$ cat src/rtl/bellek_hakem.sv
`default_nettype none
// ============================================================================
//  Module   : bellek_hakem
//  Purpose  : Single-port memory arbiter/sequencer between the fetch stage
//             (getir) and the load/store stage (veri). One request is served
//             at a time; the shared bellek_* port drives main memory.
//  Ports    : clk, rst                       - clock, async active-high reset
//             getir_istek/adres              - fetch request in
//             getir_hazir                    - fetch accepted (comb., BOSTA)
//             getir_gecerli/veri/hata        - fetch response (registered)
//             veri_istek/yaz/adres/yaz_veri  - load/store request in
//             veri_hazir                     - load/store accepted (comb.)
//             veri_gecerli/oku_veri/hata     - load/store response (registered)
//             bellek_adres/yaz_veri/yaz      - memory port out (registered)
//             bellek_oku_veri                - memory read data in
//  Revision : 1.0 - initial release
// ============================================================================
module bellek_hakem #(
    parameter int                   VERI_BIT      = 32,
    parameter int                   ADRES_BIT     = 32,
    parameter logic [ADRES_BIT-1:0] BELLEK_TABAN  = 32'h8000_0000,
    parameter logic [ADRES_BIT-1:0] BELLEK_BOYUT  = 32'h0001_0000,
    parameter int                   OKUMA_GECIKME = 1
) (
    input  logic                 clk,
    input  logic                 rst,
    input  logic                 getir_istek,
    input  logic [ADRES_BIT-1:0] getir_adres,
    output logic                 getir_hazir,
    output logic                 getir_gecerli,
    output logic [VERI_BIT-1:0]  getir_veri,
    output logic                 getir_hata,
    input  logic                 veri_istek,
    input  logic                 veri_yaz,
    input  logic [ADRES_BIT-1:0] veri_adres,
    input  logic [VERI_BIT-1:0]  veri_yaz_veri,
    output logic                 veri_hazir,
    output logic                 veri_gecerli,
    output logic [VERI_BIT-1:0]  veri_oku_veri,
    output logic                 veri_hata,
    output logic [ADRES_BIT-1:0] bellek_adres,
    input  logic [VERI_BIT-1:0]  bellek_oku_veri,
    output logic [VERI_BIT-1:0]  bellek_yaz_veri,
    output logic                 bellek_yaz
);

    typedef enum logic [2:0] {
        BOSTA      = 3'd0,
        OKU        = 3'd1,
        YAZ        = 3'd2,
        YANIT      = 3'd3,
        HATA_YANIT = 3'd4
    } durum_e;

    localparam logic GETIR = 1'b0;
    localparam logic VERI  = 1'b1;

    // Counter loads with (latency - 1); the read data is sampled when it hits 0.
    localparam logic [1:0] SAYAC_BAS = 2'(OKUMA_GECIKME - 1);

    // One extra bit so BELLEK_TABAN + BELLEK_BOYUT cannot wrap.
    localparam logic [ADRES_BIT:0] TABAN_GENIS = {1'b0, BELLEK_TABAN};
    localparam logic [ADRES_BIT:0] SON_GENIS   = {1'b0, BELLEK_TABAN} + {1'b0, BELLEK_BOYUT};

    durum_e                 durum_q, durum_d;
    logic                   son_kazanan_q, son_kazanan_d;
    logic                   sahip_q, sahip_d;
    logic [1:0]             sayac_q, sayac_d;
    logic [ADRES_BIT-1:0]   bellek_adres_q, bellek_adres_d;
    logic [VERI_BIT-1:0]    bellek_yaz_veri_q, bellek_yaz_veri_d;
    logic                   bellek_yaz_q, bellek_yaz_d;
    logic                   getir_gecerli_q, getir_gecerli_d;
    logic [VERI_BIT-1:0]    getir_veri_q, getir_veri_d;
    logic                   getir_hata_q, getir_hata_d;
    logic                   veri_gecerli_q, veri_gecerli_d;
    logic [VERI_BIT-1:0]    veri_oku_veri_q, veri_oku_veri_d;
    logic                   veri_hata_q, veri_hata_d;

    logic                   w_getir_kazanir;
    logic                   w_veri_kazanir;
    logic [ADRES_BIT-1:0]   w_sec_adres;
    logic [ADRES_BIT:0]     w_adres_genis;
    logic                   w_sec_yaz;
    logic                   w_hata;

    // Round robin: on a tie the requester that did not win last time goes.
    assign w_getir_kazanir = (durum_q == BOSTA) && getir_istek &&
                             (!veri_istek || (son_kazanan_q == VERI));
    assign w_veri_kazanir  = (durum_q == BOSTA) && veri_istek &&
                             (!getir_istek || (son_kazanan_q == GETIR));

    assign w_sec_adres   = w_veri_kazanir ? veri_adres : getir_adres;
    assign w_sec_yaz     = w_veri_kazanir && veri_yaz;
    assign w_adres_genis = {1'b0, w_sec_adres};
    assign w_hata        = (w_sec_adres[1:0] != 2'b00) ||
                           (w_adres_genis < TABAN_GENIS) ||
                           (w_adres_genis >= SON_GENIS);

    always_comb begin
        durum_d           = durum_q;
        son_kazanan_d     = son_kazanan_q;
        sahip_d           = sahip_q;
        sayac_d           = sayac_q;
        bellek_adres_d    = bellek_adres_q;
        bellek_yaz_veri_d = bellek_yaz_veri_q;
        bellek_yaz_d      = 1'b0;
        getir_gecerli_d   = 1'b0;
        getir_veri_d      = '0;
        getir_hata_d      = 1'b0;
        veri_gecerli_d    = 1'b0;
        veri_oku_veri_d   = '0;
        veri_hata_d       = 1'b0;

        case (durum_q)
            BOSTA: begin
                if (w_getir_kazanir || w_veri_kazanir) begin
                    son_kazanan_d = w_veri_kazanir;
                    sahip_d       = w_veri_kazanir;
                    if (w_hata) begin
                        // Error response is issued straight away; memory port untouched.
                        durum_d        = HATA_YANIT;
                        getir_gecerli_d = w_getir_kazanir;
                        getir_hata_d    = w_getir_kazanir;
                        veri_gecerli_d  = w_veri_kazanir;
                        veri_hata_d     = w_veri_kazanir;
                    end else if (w_sec_yaz) begin
                        durum_d           = YAZ;
                        bellek_adres_d    = w_sec_adres;
                        bellek_yaz_veri_d = veri_yaz_veri;
                        bellek_yaz_d      = 1'b1;
                    end else begin
                        durum_d        = OKU;
                        bellek_adres_d = w_sec_adres;
                        sayac_d        = SAYAC_BAS;
                    end
                end
            end
            OKU: begin
                if (sayac_q == 2'd0) begin
                    // Last hold cycle: memory data is valid, capture as response.
                    durum_d = YANIT;
                    if (sahip_q == VERI) begin
                        veri_gecerli_d  = 1'b1;
                        veri_oku_veri_d = bellek_oku_veri;
                    end else begin
                        getir_gecerli_d = 1'b1;
                        getir_veri_d    = bellek_oku_veri;
                    end
                end else begin
                    sayac_d = sayac_q - 2'd1;
                end
            end
            YAZ: begin
                durum_d         = YANIT;
                veri_gecerli_d  = (sahip_q == VERI);
                getir_gecerli_d = (sahip_q == GETIR);
            end
            YANIT:      durum_d = BOSTA;
            HATA_YANIT: durum_d = BOSTA;
            default:    durum_d = BOSTA;
        endcase
    end

    always_ff @(posedge clk or posedge rst) begin
        if (rst) begin
            durum_q           <= BOSTA;
            son_kazanan_q     <= GETIR;
            sahip_q           <= GETIR;
            sayac_q           <= 2'd0;
            bellek_adres_q    <= '0;
            bellek_yaz_veri_q <= '0;
            bellek_yaz_q      <= 1'b0;
            getir_gecerli_q   <= 1'b0;
            getir_veri_q      <= '0;
            getir_hata_q      <= 1'b0;
            veri_gecerli_q    <= 1'b0;
            veri_oku_veri_q   <= '0;
            veri_hata_q       <= 1'b0;
        end else begin
            durum_q           <= durum_d;
            son_kazanan_q     <= son_kazanan_d;
            sahip_q           <= sahip_d;
            sayac_q           <= sayac_d;
            bellek_adres_q    <= bellek_adres_d;
            bellek_yaz_veri_q <= bellek_yaz_veri_d;
            bellek_yaz_q      <= bellek_yaz_d;
            getir_gecerli_q   <= getir_gecerli_d;
            getir_veri_q      <= getir_veri_d;
            getir_hata_q      <= getir_hata_d;
            veri_gecerli_q    <= veri_gecerli_d;
            veri_oku_veri_q   <= veri_oku_veri_d;
            veri_hata_q       <= veri_hata_d;
        end
    end

    assign getir_hazir     = w_getir_kazanir;
    assign veri_hazir      = w_veri_kazanir;
    assign getir_gecerli   = getir_gecerli_q;
    assign getir_veri      = getir_veri_q;
    assign getir_hata      = getir_hata_q;
    assign veri_gecerli    = veri_gecerli_q;
    assign veri_oku_veri   = veri_oku_veri_q;
    assign veri_hata       = veri_hata_q;
    assign bellek_adres    = bellek_adres_q;
    assign bellek_yaz_veri = bellek_yaz_veri_q;
    assign bellek_yaz      = bellek_yaz_q;

endmodule
`default_nettype wire

$ cat config.mk
export PLATFORM = asap7
export DESIGN_NAME = bellek_hakem
export DESIGN_NICKNAME = d
export VERILOG_FILES = /design/src/rtl/bellek_hakem.sv
export SDC_FILE = /design/constraint.sdc
export NUM_CORES = 1
export LEC_CHECK = 0
export CAP_MARGIN = 20
export CORE_MARGIN = 1.5
export CORE_UTILIZATION = 45
export CORNER = WC
export CTS_CLUSTER_DIAMETER = 50
export DETAILED_ROUTE_END_ITERATION = 12
export DONT_BUFFER_PORTS = 1
export PLACE_DENSITY = 0.64
export REMOVE_ABC_BUFFERS = 1
export SETUP_SLACK_MARGIN = 15.0
export SYNTH_ARGS = -nofsm -noshare
export SYNTH_HDL_FRONTEND = slang
export SYNTH_SLANG_ARGS = --single-unit
export TNS_END_PERCENT = 50
$ cat constraint.sdc
# times in ps, capacitances in fF
create_clock -name clk -period 940 [get_ports clk]
set_clock_uncertainty 10 [all_clocks]
set_input_delay 141 -clock clk [delete_from_list [all_inputs] [get_ports clk]]
set_output_delay 141 -clock clk [all_outputs]
set_load 0.5 [all_outputs]
==> Word level (Yosys, flattened, before mapping) <==
Index checks and enable logic that the tools add are counted.
W data, S select, Z words.
{ "word_totals": {"output_inout_bits": 135, "mem_count": 0, "rom_bits": 0, "mem_bits_rw": 0, "reg_bits": 139, "wordCells": 78, "input_bits": 133, "latchBits": 0} }
{ "op_classes": {"reduce_logical": 21, "mux": 33, "div_mod_pow": 0, "n_addsub": 1, "bitwise": 2, "mul": 0, "shifts": 0, "eq_ne": 7, "order_cmp": 2} }
{ "ops": {"columns": ["cell", "count"], "rows": [
  ["$mux W32", 7],
  ["$ge A32 B32 Y1 const B", 1],
  ["$lt A32 B32 Y1 const B", 1],
  ["$mux W1", 14],
  ["$mux W2", 5],
  ["$mux W3", 3],
  ["$pmux W3 S3", 1],
  ["$ne A2 B2 Y1 const B", 4],
  ["$pmux W1 S3", 2],
  ["$logic_and A1 B1 Y1", 5],
  ["$logic_or A1 B1 Y1", 5],
  ["$reduce_and A5 Y1", 1],
  ["$pmux W2 S2", 1],
  ["$reduce_and A2 Y1", 2],
  ["$reduce_and A4 Y1", 1],
  ["$reduce_bool A2 Y1", 2],
  ["$eq A3 B1 Y1 const B", 1],
  ["$eq A3 B2 Y1 const B", 1],
  ["$logic_not A3 Y1", 1],
  ["$reduce_and A3 Y1", 1],
  ["$logic_not A1 Y1", 2],
  ["$logic_not A2 Y1", 1],
  ["$ne A2 B1 Y1 const B", 1],
  ["$not A1 Y1", 2],
  ["$sub A2 B1 Y2 const B", 1]
]} }

==> Depth between registers and ports, before layout <==
Gate-level depths: netlist (run 1).
{ "logic_depth": {"depth_word": 10, "mapped_depth": 10, "mapped_depth_nobuf": 7} }

==> Least setup slack after synthesis (run 1) <==
Ideal clock, no wire load.
{ "synth_path": {"path_kind": "input -> register", "from": "input veri_adres[17]", "to": "register bellek_yaz_veri_q[10], in the netlist bellek_yaz_veri[10]", "required_ps": 895.9, "t_arrival_ps": 546.1, "cell_stages": 8, "n_path_buf": 2, "setup_time_ps": 34.1, "path_slack_ps": 349.8, "path_cell_list": "OR4x1 > OR5x1 > OR5x1 > OR4x1 > BUFx6f > BUFx6f > NAND2x1 > OA21x2"} }
{ "synth_between": {"elab_chain_len": 6, "elab_cells_between_ends": 7, "cone_classes": "order compare: 2; mux: 1; bitwise: 1; reduce/logical: 3"} }
{ "synth_lines": {"columns": ["element", "line_no", "text"], "rows": [
  ["start, declared", "35", "input logic [ADRES_BIT-1:0] veri_adres,"],
  ["$mux W32 (*)", "92", "assign w_sec_adres = w_veri_kazanir ? veri_adres : getir_adres;"],
  ["$lt A32 B32 Y1", "96", "(w_adres_genis < TABAN_GENIS) ||"],
  ["$logic_or A1 B1 Y1", "95", "assign w_hata = (w_sec_adres[1:0] != 2'b00) ||"],
  ["$logic_or A1 B1 Y1 (*)", "96", null],
  ["$not A1 Y1 (no line) (*)", null, null],
  ["$reduce_and A4 Y1 (no line) (*)", null, null],
  ["end signal, assigned", "185", "bellek_yaz_veri_q <= bellek_yaz_veri_d;"],
  ["end, declared", "70", "logic [VERI_BIT-1:0] bellek_yaz_veri_q, bellek_yaz_veri_d;"]
]} }
Mark *: on every way between the ends. The rest lies on a longest branch, timed or not.
A chain may end at the register's enable or synchronous reset.

==> Worst setup path in the final report (run 1) <==
{ "layout_path": {"from": "register durum_q[0]", "to": "register bellek_adres_q[2], in the netlist bellek_adres[2]"} }
{ "layout_between": {"elab_chain_len": 9, "elab_cells_between_ends": 14, "cone_classes": "order compare: 2; mux: 1; bitwise: 1; reduce/logical: 10"} }
{ "layout_lines": {"columns": ["element", "line_no", "text"], "rows": [
  ["start, declared", "65", "durum_e durum_q, durum_d;"],
  ["start signal, assigned", "180", "durum_q <= durum_d;"],
  ["$logic_not A3 Y1 (*)", "89", "assign w_veri_kazanir = (durum_q == BOSTA) && veri_istek &&"],
  ["$logic_and A1 B1 Y1 (*) (2 in a row)", "89", null],
  ["via veri_hazir", "37", "output logic veri_hazir,"],
  ["$mux W32", "92", null],
  ["$lt A32 B32 Y1 / $reduce_bool A2 Y1 (equally long branches)", "96, 95", null],
  ["$logic_or A1 B1 Y1", "95", null],
  ["$logic_or A1 B1 Y1", "96", null],
  ["$not A1 Y1 (no line)", null, null],
  ["$reduce_and A3 Y1 (no line)", null, null],
  ["end signal, assigned", "184", "bellek_adres_q <= bellek_adres_d;"],
  ["end, declared", "69", "logic [ADRES_BIT-1:0] bellek_adres_q, bellek_adres_d;"]
]} }
The timed path passes the listed nets; every way through them passes the cells marked *.

==> results.sh, run 1 <==
export IMPL_outcome="finished, final reports clean"
export IMPL_fin_crit_sh=0.839
export IMPL_ys_top_cells_by_area="DFFASRHQNx1 (62%), AND2x2 (9.8%), INVx1 (7.5%)"
export IMPL_synth_top_cell_by_area="DFFASRHQNx1"
export IMPL_cts_buffer_depth=2
export IMPL_syn_area_um2=85.7
export IMPL_insertion_delay_ps=122
export IMPL_critPathTopFamily="compound AO/OA/AOI/OAI gates"
export IMPL_crit_path_start="durum_q[0]$_DFFE_PP0P_"
export IMPL_synth_warnings=1
export IMPL_worstSetupStartpointType="register"
export IMPL_most_common_layout_cells="INVx1 (146), DFFASRHQNx1 (139), TIEHIx1 (139)"
export IMPL_die_y_um=16.8
export IMPL_path_buf_inv=1
export IMPL_grt_overflow_total=0
export IMPL_vdd_ir_drop_max_mv=1.33
export IMPL_layout_min_cycle_time_ps=788
export IMPL_hp_start="bellek_oku_veri[12]"
export IMPL_crit_arrival_ps=865
export IMPL_critPathMaxStageDelay_ps=143
export IMPL_syn_avg_cell_area_um2=0.150
export IMPL_via_per_inst=6.23
export IMPL_drive_gt1_frac=0.273
export IMPL_grt_setup_unrepaired="no"
export IMPL_n_antenna_cell=0
export IMPL_clk_pin_slew_ps=24
export IMPL_drv_slew=0
export IMPL_cp_max_fo=46
export IMPL_max_slew_margin=0.111
export IMPL_ctsHtreeMaxLevel=4
export IMPL_grt_pass1_wl_mm=2.74
export IMPL_clock_sinks=139
export IMPL_routedWlPerCell_um=2.27
export IMPL_cts_resized_gates=0
export IMPL_maxCapViolations=0
export IMPL_rows=50
export IMPL_ys_ff_latch=139
export IMPL_cts_tree="done"
export IMPL_worstSetupEndpointType="register"
export IMPL_place_gp_congestion=0.570
export IMPL_seq_area_frac_synth=0.615
export IMPL_die_area_um2=282
export IMPL_tns_ps=0
export IMPL_yosysUniqueCellTypes=26
export IMPL_grt_max_degree=89
export IMPL_antenna_left=0
export IMPL_synth_top_area_frac=0.615
export IMPL_drtIter0Drc=127
export IMPL_clockRootBuffer="BUFx4"
export IMPL_power_density_nw_per_um2=3180
export IMPL_dr_total_vias=5106
export IMPL_crit_path_cell_trace="NAND3x1, AO211x2, INVx1, OR5x1, AO221x2, NAND2x1, OA21x2"
export IMPL_die_width_um=16.8
export IMPL_required_ps=1017
export IMPL_track_usage=0.0778
export IMPL_post_cts_setup_buffers=0
export IMPL_final_area_um2=98.2
export IMPL_dpl_cell_area_um2=92.9
export IMPL_hold_class="in -> reg"
export IMPL_dr_pass1_iters=3
export IMPL_crit_slowest_cell="AO221x2"
export IMPL_cts_buffers=17
export IMPL_syn_instance_count=570
export IMPL_wl_mm=1.86
export IMPL_worst_pin_slew_ps=285
export IMPL_final_hold_violation_count=0
export IMPL_drc_errors=0
export IMPL_setup_viol=0
export IMPL_io_buffers=0
export IMPL_pin_count=268
export IMPL_start_util=0.461
export IMPL_clock_fmax_mhz=1270
export IMPL_core_um2=186
export IMPL_r2r_start="durum_q[0]$_DFFE_PP0P_"
export IMPL_synthToLayoutAreaGrowth_pct=14.6
export IMPL_grt_pass1_vias=4915
export IMPL_p_leak_nw=976
export IMPL_hold_ws_ps=10.1
export IMPL_final_common_cell="INVx1"
export IMPL_finalNetCount=839
export IMPL_cts_hold_buffers=0
export IMPL_worstSetupPathType="reg -> reg"
export IMPL_dp_hpwl_mm=1.46
Yosys cell counts:
library cell / n
BUFx2: 18
AO22x1: 1
OR2x2: 5
AND3x1: 3
AND2x2: 96
AND4x1: 1
AO222x2: 1
NOR2x1: 7
AO211x2: 1
OR5x1: 4
XNOR2x2: 1
OAI21x1: 2
TIEHIx1: 1
AO221x1: 2
BUFx6f: 4
INVx1: 147
DFFASRHQNx1: 139
OA211x2: 4
OR4x1: 7
AO21x1: 16
AND5x1: 1
OR3x1: 4
BUFx3: 3
NAND3x1: 2
OA21x2: 50
NAND2x1: 50
final timing paths:
| check | to | slack, ps | cells past startpoint |
|---|---|---|---|
| max in group asynchronous | bellek_yaz_veri[8]$_DFFE_PP0P_ | 642 | 2 |
| worst max register to register | bellek_adres[2]$_DFFE_PP0P_ | 152 | 7 |
| worst min register to register | bellek_adres[31]$_DFFE_PP0P_ | 71 | 1 |
| worst min-delay path | getir_veri[12]$_DFF_PP0_ | 10 | 1 |
| min in group asynchronous | bellek_yaz_veri[16]$_DFFE_PP0P_ | 13 | 1 |
| worst max-delay path | bellek_adres[2]$_DFFE_PP0P_ | 152 | 7 |
metrics by stage:
| step | total power [W] | worst slack, ps | instances | util |
|---|---|---|---|---|
| after global placement | 0.000185 | 184 | 787 | 0.500 |
| after floorplan | 0.000178 | 123 | 683 | - |
| final | 0.000312 | 152 | 819 | 0.528 |
| after global routing | 0.000323 | 116 | 819 | 0.528 |
| after detailed placement | 0.000186 | 164 | 787 | 0.500 |
| after CTS | 0.000315 | 156 | 819 | 0.528 |
power by group:
part	switching (W)	internal (W)	leakage, nW
Combinational	0.0000311	0.0000265	561
Sequential	0.00000839	0.000116	317
Clock	0.0000553	0.0000735	98.4
Total	0.0000948	0.000216	976
state kept, by name (all words and copies together), names as in the netlist:
name and flops:
veri_oku_veri 32, bellek_yaz_veri 32, durum_q 3, getir_veri 32
getir_gecerli 1, veri_gecerli 1, bellek_yaz 1, sayac_q 2
getir_hata 1, bellek_adres 32, veri_hata 1, sahip_q 1
cell type report:
cell class | count | area (um2)
clock buffers | 21 | 3.99
well taps | 100 | 2.92
flip-flops and latches | 139 | 52.7
fillers | 1006 | 87.7
tie cells | 139 | 6.08
repair buffers | 4 | 0.408
clock inverters | 11 | 1.24
multi-input cells | 258 | 24.4
inverters | 147 | 6.47
per-layer routing:
metal	GRT usage	up-vias	routed length, um
M7	0	-	0
M6	0	0	0
M5	0.0484	2	189
M4	0.0518	192	266
M3	0.145	416	832
M2	0.142	2685	571
M1	-	1811	-
cell families after synthesis:
group / Yosys count / share of synthesized area
compound gates: 77 / 0.0938
xor+xnor: 1 / 0.00187
buf+inv: 172 / 0.100
simple gates: 180 / 0.189
other cells: 1 / 0.000511
flops: 139 / 0.615
Power figures use the tool's default switching activity.
==> inputs of run 2 (changes only) <==
--- a/config.mk
+++ b/config.mk
@@ -5,6 +5,7 @@
 export SDC_FILE = /design/constraint.sdc
 export NUM_CORES = 1
 export LEC_CHECK = 0
+export ABC_AREA = 1
 export CAP_MARGIN = 20
 export CORE_MARGIN = 1.5
 export CORE_UTILIZATION = 45
@@ -12,7 +13,7 @@
 export CTS_CLUSTER_DIAMETER = 50
 export DETAILED_ROUTE_END_ITERATION = 12
 export DONT_BUFFER_PORTS = 1
-export PLACE_DENSITY = 0.64
+export PLACE_DENSITY = 0.66
 export REMOVE_ABC_BUFFERS = 1
 export SETUP_SLACK_MARGIN = 15.0
 export SYNTH_ARGS = -nofsm -noshare
==> constraint.sdc (replaced) <==
# times in ps, capacitances in fF
create_clock -name clk -period 680 [get_ports clk]
set_clock_uncertainty 10 [all_clocks]
set_input_delay 102 -clock clk [delete_from_list [all_inputs] [get_ports clk]]
set_output_delay 102 -clock clk [all_outputs]
set_load 0.5 [all_outputs]
==> run 2 against run 1 <==
Clock power rose by 46%. Combinational power up 110%. First-iteration DRC count down 7.1%. Sequential power fell by 11%. Critical path depth up 5. Maximum frequency rose by 25%. Die area up 13%. Synthesized area rose by 16%. Setup slack worse by 100 ps. Non-clock buffer count grew 220. Critical path type unchanged.
==> results.sh, run 2 <==
export IMPL_synth_top_area_frac=0.531
export IMPL_dr_wl_m3_mm=1.08
export IMPL_max_slew_margin=0.338
export IMPL_worstSetupStartpointType="register"
export IMPL_synth_top_cells_by_count="INVx1 (201), DFFASRHQNx1 (139), OAI21x1 (139), AND2x2 (43), AND4x1 (36)"
export IMPL_dr_pass1_iters=3
export IMPL_required_ps=759
export IMPL_dp_hpwl_mm=1.70
export IMPL_maxCapViolations=0
export IMPL_final_hold_violation_count=0
export IMPL_seq_area_frac_synth=0.531
export IMPL_crit_arrival_ps=708
export IMPL_route_m4_wl_um=293
export IMPL_n_antenna_cell=0
export IMPL_ys_top_cells_by_area="DFFASRHQNx1 (53%), OAI21x1 (16%), INVx1 (8.9%)"
export IMPL_cp_max_fo=19
export IMPL_grt_pass1_wl_mm=3.66
export IMPL_p_int_w=0.000258
export IMPL_syn_area_um2=99.3
export IMPL_place_gp_congestion=0.552
export IMPL_track_usage=0.0897
export IMPL_dpl_cell_area_um2=107
export IMPL_start_util=0.460
export IMPL_grt_setup_unrepaired="no"
export IMPL_rows=54
export IMPL_via_per_inst=6.12
export IMPL_tns_ps=0
export IMPL_grt_overflow_total=0
export IMPL_finalNetCount=1167
export IMPL_ctsHtreeMaxLevel=4
export IMPL_drtIter0Drc=118
export IMPL_place_ws_ps=4.13
export IMPL_grt_pass1_vias=6781
export IMPL_die_area_um2=319
export IMPL_final_area_um2=127
export IMPL_synth_most_common_cell="INVx1"
export IMPL_fin_crit_sh=0.926
export IMPL_drive_gt1_frac=0.313
export IMPL_synth_warnings=1
export IMPL_clkPwrFrac=0.449
export IMPL_core_um2=216
export IMPL_hold_ws_ps=2.14
export IMPL_die_y_um=17.9
export IMPL_pin_count=268
export IMPL_worst_pin_slew_ps=212
export IMPL_regToRegEndpoint="bellek_yaz_veri[15]$_DFFE_PP0P_"
export IMPL_worstSetupEndpointType="register"
export IMPL_ff2ff_path_depth=12
export IMPL_async_flop_share=1.00
export IMPL_cts_tree="done"
export IMPL_ys_ff_latch=139
export IMPL_wl_m2_um=823
export IMPL_routedWlPerCell_um=2.04
export IMPL_vdd_ir_drop_max_mv=1.34
export IMPL_worst_slack_ps=50.3
export IMPL_fin_util=0.589
export IMPL_synth_ff_type="DFFASRHQNx1"
export IMPL_dr_total_vias=7072
export IMPL_p_comb_frac=0.287
export IMPL_cts_buffers=17
export IMPL_wl_mm=2.36
export IMPL_syn_instance_count=689
export IMPL_clockRootBuffer="BUFx4"
export IMPL_clock_sinks=139
export IMPL_setup_viol=0
export IMPL_outcome="finished, final reports clean"
export IMPL_p_sw_frac=0.382
export IMPL_most_common_layout_cells="BUFx2 (211), INVx1 (199), OAI21x1 (139), DFFASRHQNx1 (139), TIEHIx1 (139)"
export IMPL_power_density_nw_per_um2=3300
export IMPL_io_buffers=0
export IMPL_p_leak_nw=1310
export IMPL_clock_fmax_mhz=1590
export IMPL_antenna_left=0
export IMPL_insertion_delay_ps=129
export IMPL_yosysUniqueCellTypes=26
export IMPL_hold_class="in -> async"
export IMPL_cts_buffer_depth=2
export IMPL_final_common_cell="BUFx2"
export IMPL_r2r_start="durum_q[1]$_DFFE_PP0P_"
export IMPL_power_frac_seq=0.264
export IMPL_drc_errors=0
export IMPL_syn_avg_cell_area_um2=0.144
export IMPL_drv_slew=0
export IMPL_grt_max_degree=60
export IMPL_worstSetupPathType="reg -> reg"
export IMPL_clk_pin_slew_ps=23
export IMPL_rrSetupSlack_ps=50
export IMPL_synth_top_cell_by_area="DFFASRHQNx1"
export IMPL_synthToLayoutAreaGrowth_pct=27.9
export IMPL_layout_min_cycle_time_ps=630
export IMPL_die_width_um=17.9
export IMPL_p_switching_w=0.000160
run 2: logic make-up (layout without fill, tap and decap cells):
logic type | count (synthesis) | after routing | share of synthesized area
AND/OR/NAND/NOR | 143 | 144 | 0.148
AO/OA/AOI/OAI | 166 | 166 | 0.189
flip-flops | 139 | 139 | 0.531
buffers and inverters | 240 | 459 | 0.131
other | 1 | 139 | 0.000440
run 2: per-layer routing:
metal  GRT usage  vias to the layer above
M1             -                     2640
M2         0.190                     3773
M3         0.170                      510
M4        0.0459                      143
M5        0.0390                        6
M6             0                        0
M7             0                        -
run 2: worst max path at each step:
stage	from	end	slack, ps
after floorplan	sahip_q$_DFFE_PP0P_	bellek_yaz_veri[0]$_DFFE_PP0P_	-327
after global placement	durum_q[1]$_DFFE_PP0P_	bellek_adres[0]$_DFFE_PP0P_	9
after detailed placement	durum_q[1]$_DFFE_PP0P_	bellek_adres[0]$_DFFE_PP0P_	4
after CTS	sahip_q$_DFFE_PP0P_	bellek_adres[30]$_DFFE_PP0P_	25
after global routing	durum_q[0]$_DFFE_PP0P_	bellek_adres[30]$_DFFE_PP0P_	21
final	durum_q[1]$_DFFE_PP0P_	bellek_yaz_veri[15]$_DFFE_PP0P_	50
run 2: power groups by stage:
stage                     registers, W  clock network (W)   logic, W
after CTS                     0.000111           0.000190   0.000116
after global routing          0.000111           0.000196   0.000128
after detailed placement      0.000114                  0  0.0000971
after global placement        0.000113                  0  0.0000970
final                         0.000111           0.000188   0.000120
after floorplan               0.000118                  0  0.0000752
run 2: critical path, stage by stage (launching register included):
cell         delay, ps
DFFASRHQNx1        105
NAND3x1             51
BUFx6f              55
NOR2x2              49
NAND2x1             34
OAI21x1             22
NAND2x1             23
INVx1               33
AND2x2              49
NAND3x2             39
BUFx5               66
OAI21x1             26
OAI21x1             15
run 2: final cells by class:
type                    instances  area (um2)
fillers                      1132        88.7
flip-flops and latches        139        52.7
multi-input cells             310        33.6
repair buffers                224        17.1
inverters                     203        8.98
tie cells                     139        6.08
clock buffers                  22        4.26
well taps                     108        3.15
clock inverters                10        1.15
run 2: per-stage QoR:
step / instances / power [W]
final: 1155 / 0.000420
after global routing: 1155 / 0.000436
after CTS: 1142 / 0.000417
after detailed placement: 919 / 0.000211
after global placement: 919 / 0.000210
after floorplan: 790 / 0.000194
run 2: repair_timing:
| item | CTS | global route |
|---|---|---|
| pin swaps | 1 | 3 |
| endpoints found under the setup margin | 62 | 62 |
| hold endpoints to repair | 162 | 1 |
| cloned | 1 | 0 |
| setup buffers | 0 | 12 |
| hold buffers | 190 | 1 |
| gates resized for setup | 1 | 3 |
==> inputs of run 3 (changes only) <==
--- a/config.mk
+++ b/config.mk
@@ -13,7 +13,7 @@
 export CTS_CLUSTER_DIAMETER = 50
 export DETAILED_ROUTE_END_ITERATION = 12
 export DONT_BUFFER_PORTS = 1
-export PLACE_DENSITY = 0.66
+export PLACE_DENSITY = 0.64
 export REMOVE_ABC_BUFFERS = 1
 export SETUP_SLACK_MARGIN = 15.0
 export SYNTH_ARGS = -nofsm -noshare
==> constraint.sdc (replaced) <==
# times in ps, capacitances in fF
create_clock -name clk -period 720 [get_ports clk]
set_clock_uncertainty 10 [all_clocks]
set_input_delay 144 -clock clk [delete_from_list [all_inputs] [get_ports clk]]
set_output_delay 144 -clock clk [all_outputs]
set_load 0.5 [all_outputs]
==> run 3 against run 2 <==
Sequential share of layout area grew 5.0 points. Sequential power is 5% lower. Critical path depth is the same. Global-route usage is 0.54 points lower. Combinational power decreased by 23%. Die area is the same. Clock-buffer cell count shrank 1. Wire length fell by 4.3%. Register-to-register slack worse by 3 ps. Sequential cell count unchanged. Total power down 11%. Hold slack improved by 4.7 ps.
==> results.sh, run 3 (synthesized netlist as in run 2, its figures left out) <==
export IMPL_outcome="finished, final reports clean"
export IMPL_most_common_layout_cells="INVx1 (199), OAI21x1 (139), DFFASRHQNx1 (139), TIEHIx1 (139), AND2x2 (43)"
export IMPL_synthToLayoutAreaGrowth_pct=14.2
export IMPL_cp_max_fo=18
export IMPL_worstSetupStartpointType="register"
export IMPL_clk_pin_slew_ps=23
export IMPL_grt_overflow_total=0
export IMPL_drv_slew=0
export IMPL_dpl_cell_area_um2=106
export IMPL_cts_buffers=17
export IMPL_insertion_delay_ps=122
export IMPL_core_um2=216
export IMPL_power_density_nw_per_um2=3280
export IMPL_cts_tree="done"
export IMPL_pin_count=268
export IMPL_track_usage=0.0843
export IMPL_max_slew_margin=0.211
export IMPL_required_ps=803
export IMPL_die_width_um=17.9
export IMPL_route_m4_wl_um=308
export IMPL_antenna_left=0
export IMPL_n_antenna_cell=0
export IMPL_grt_pass1_wl_mm=3.39
export IMPL_dr_pass1_iters=4
export IMPL_worstSetupEndpointType="register"
export IMPL_routedWlPerCell_um=2.33
export IMPL_dr_total_vias=6283
export IMPL_worstSetupPathType="reg -> reg"
export IMPL_hold_ws_ps=6.84
export IMPL_setup_viol=0
export IMPL_final_common_cell="INVx1"
export IMPL_p_leak_nw=1090
export IMPL_maxCapViolations=0
export IMPL_io_buffers=0
export IMPL_ctsHtreeMaxLevel=4
export IMPL_multi_input_area_um2=33.5
export IMPL_clockRootBuffer="BUFx4"
export IMPL_dr_wl_m3_mm=1.02
export IMPL_stdcell_count=969
export IMPL_worst_pin_slew_ps=252
export IMPL_grt_max_degree=72
export IMPL_cts_hold_buffers=0
export IMPL_grt_pass1_vias=5930
export IMPL_clock_fmax_mhz=1490
export IMPL_vdd_ir_drop_max_mv=1.33
export IMPL_grt_setup_unrepaired="no"
export IMPL_drive_gt1_frac=0.166
export IMPL_tns_ps=0
export IMPL_die_y_um=17.9
export IMPL_fill_cells=1118
export IMPL_crit_arrival_ps=755
export IMPL_layout_min_cycle_time_ps=672
export IMPL_place_gp_congestion=0.572
export IMPL_finalNetCount=982
export IMPL_dp_hpwl_mm=1.78
export IMPL_wl_mm=2.26
export IMPL_via_per_inst=6.48
export IMPL_rrSetupSlack_ps=48
export IMPL_start_util=0.460
export IMPL_cts_resized_gates=0
export IMPL_final_area_um2=113
export IMPL_dp_cells=918
export IMPL_drc_errors=0
export IMPL_die_area_um2=319
export IMPL_wl_m2_um=759
export IMPL_final_hold_violation_count=0
export IMPL_fin_crit_sh=0.934
export IMPL_hold_class="in -> reg"
export IMPL_post_cts_setup_buffers=0
export IMPL_cts_buffer_depth=2
export IMPL_drtIter0Drc=95
export IMPL_power_w=0.000372
export IMPL_rows=54
export IMPL_seq_area_um2=52.7
export IMPL_clock_sinks=139
## run 3: final cells by class
cell class | count | share of cell area
multi-input combinational | 309 | 0.296
clock inverter | 10 | 0.0120
tie | 139 | 0.0536
tap | 108 | 0.0278
sequential | 139 | 0.465
inverter | 203 | 0.0792
clock buffer | 21 | 0.0369
timing repair buffer | 40 | 0.0301
## run 3: where the power goes
group	switching [W]	internal [W]	total (W)
Clock	0.0000731	0.000101	0.000174
Sequential	0.00000175	0.000103	0.000105
Combinational	0.0000685	0.0000235	0.0000927
Total	0.000143	0.000227	0.000372
## run 3: stage by stage
| step | util | setup WS (ps) |
|---|---|---|
| after floorplan | - | -287 |
| after global placement | 0.493 | 28.1 |
| after detailed placement | 0.493 | 14.5 |
| after CTS | 0.519 | 46.1 |
| after global routing | 0.526 | 22.0 |
| final | 0.526 | 47.8 |
## run 3: worst max-delay path: stages, from the launching register on
cell and delay, ps:
DFFASRHQNx1 107, NAND3x1 48, BUFx3 73, NOR2x2 72, NAND2x1 37, OAI21x1 28
NAND2x1 32, NOR2x2 35, NAND2x2 29, NOR2x2 26, NAND2x2 49, BUFx6f 49
AND2x2 32
## run 3: worst paths after layout
| path | from | to | cells past startpoint |
|---|---|---|---|
| hold reg to reg | bellek_yaz_veri[5]$_DFFE_PP0P_ | bellek_yaz_veri[5]$_DFFE_PP0P_ | 3 |
| max in group asynchronous | rst | bellek_yaz_veri[19]$_DFFE_PP0P_ | 2 |
| setup reg to reg | durum_q[1]$_DFFE_PP0P_ | bellek_adres[1]$_DFFE_PP0P_ | 12 |
| min in group asynchronous | rst | bellek_yaz_veri[7]$_DFFE_PP0P_ | 1 |
| setup / recovery | durum_q[1]$_DFFE_PP0P_ | bellek_adres[1]$_DFFE_PP0P_ | 12 |
| hold / removal | bellek_oku_veri[27] | getir_veri[27]$_DFF_PP0_ | 1 |
## run 3: per-layer routing
metal  part of all wire  GRT usage
M7                    0          0
M6                    0          0
M5                0.072     0.0388
M4                 0.14     0.0500
M3                 0.45      0.158
M2                 0.34      0.173
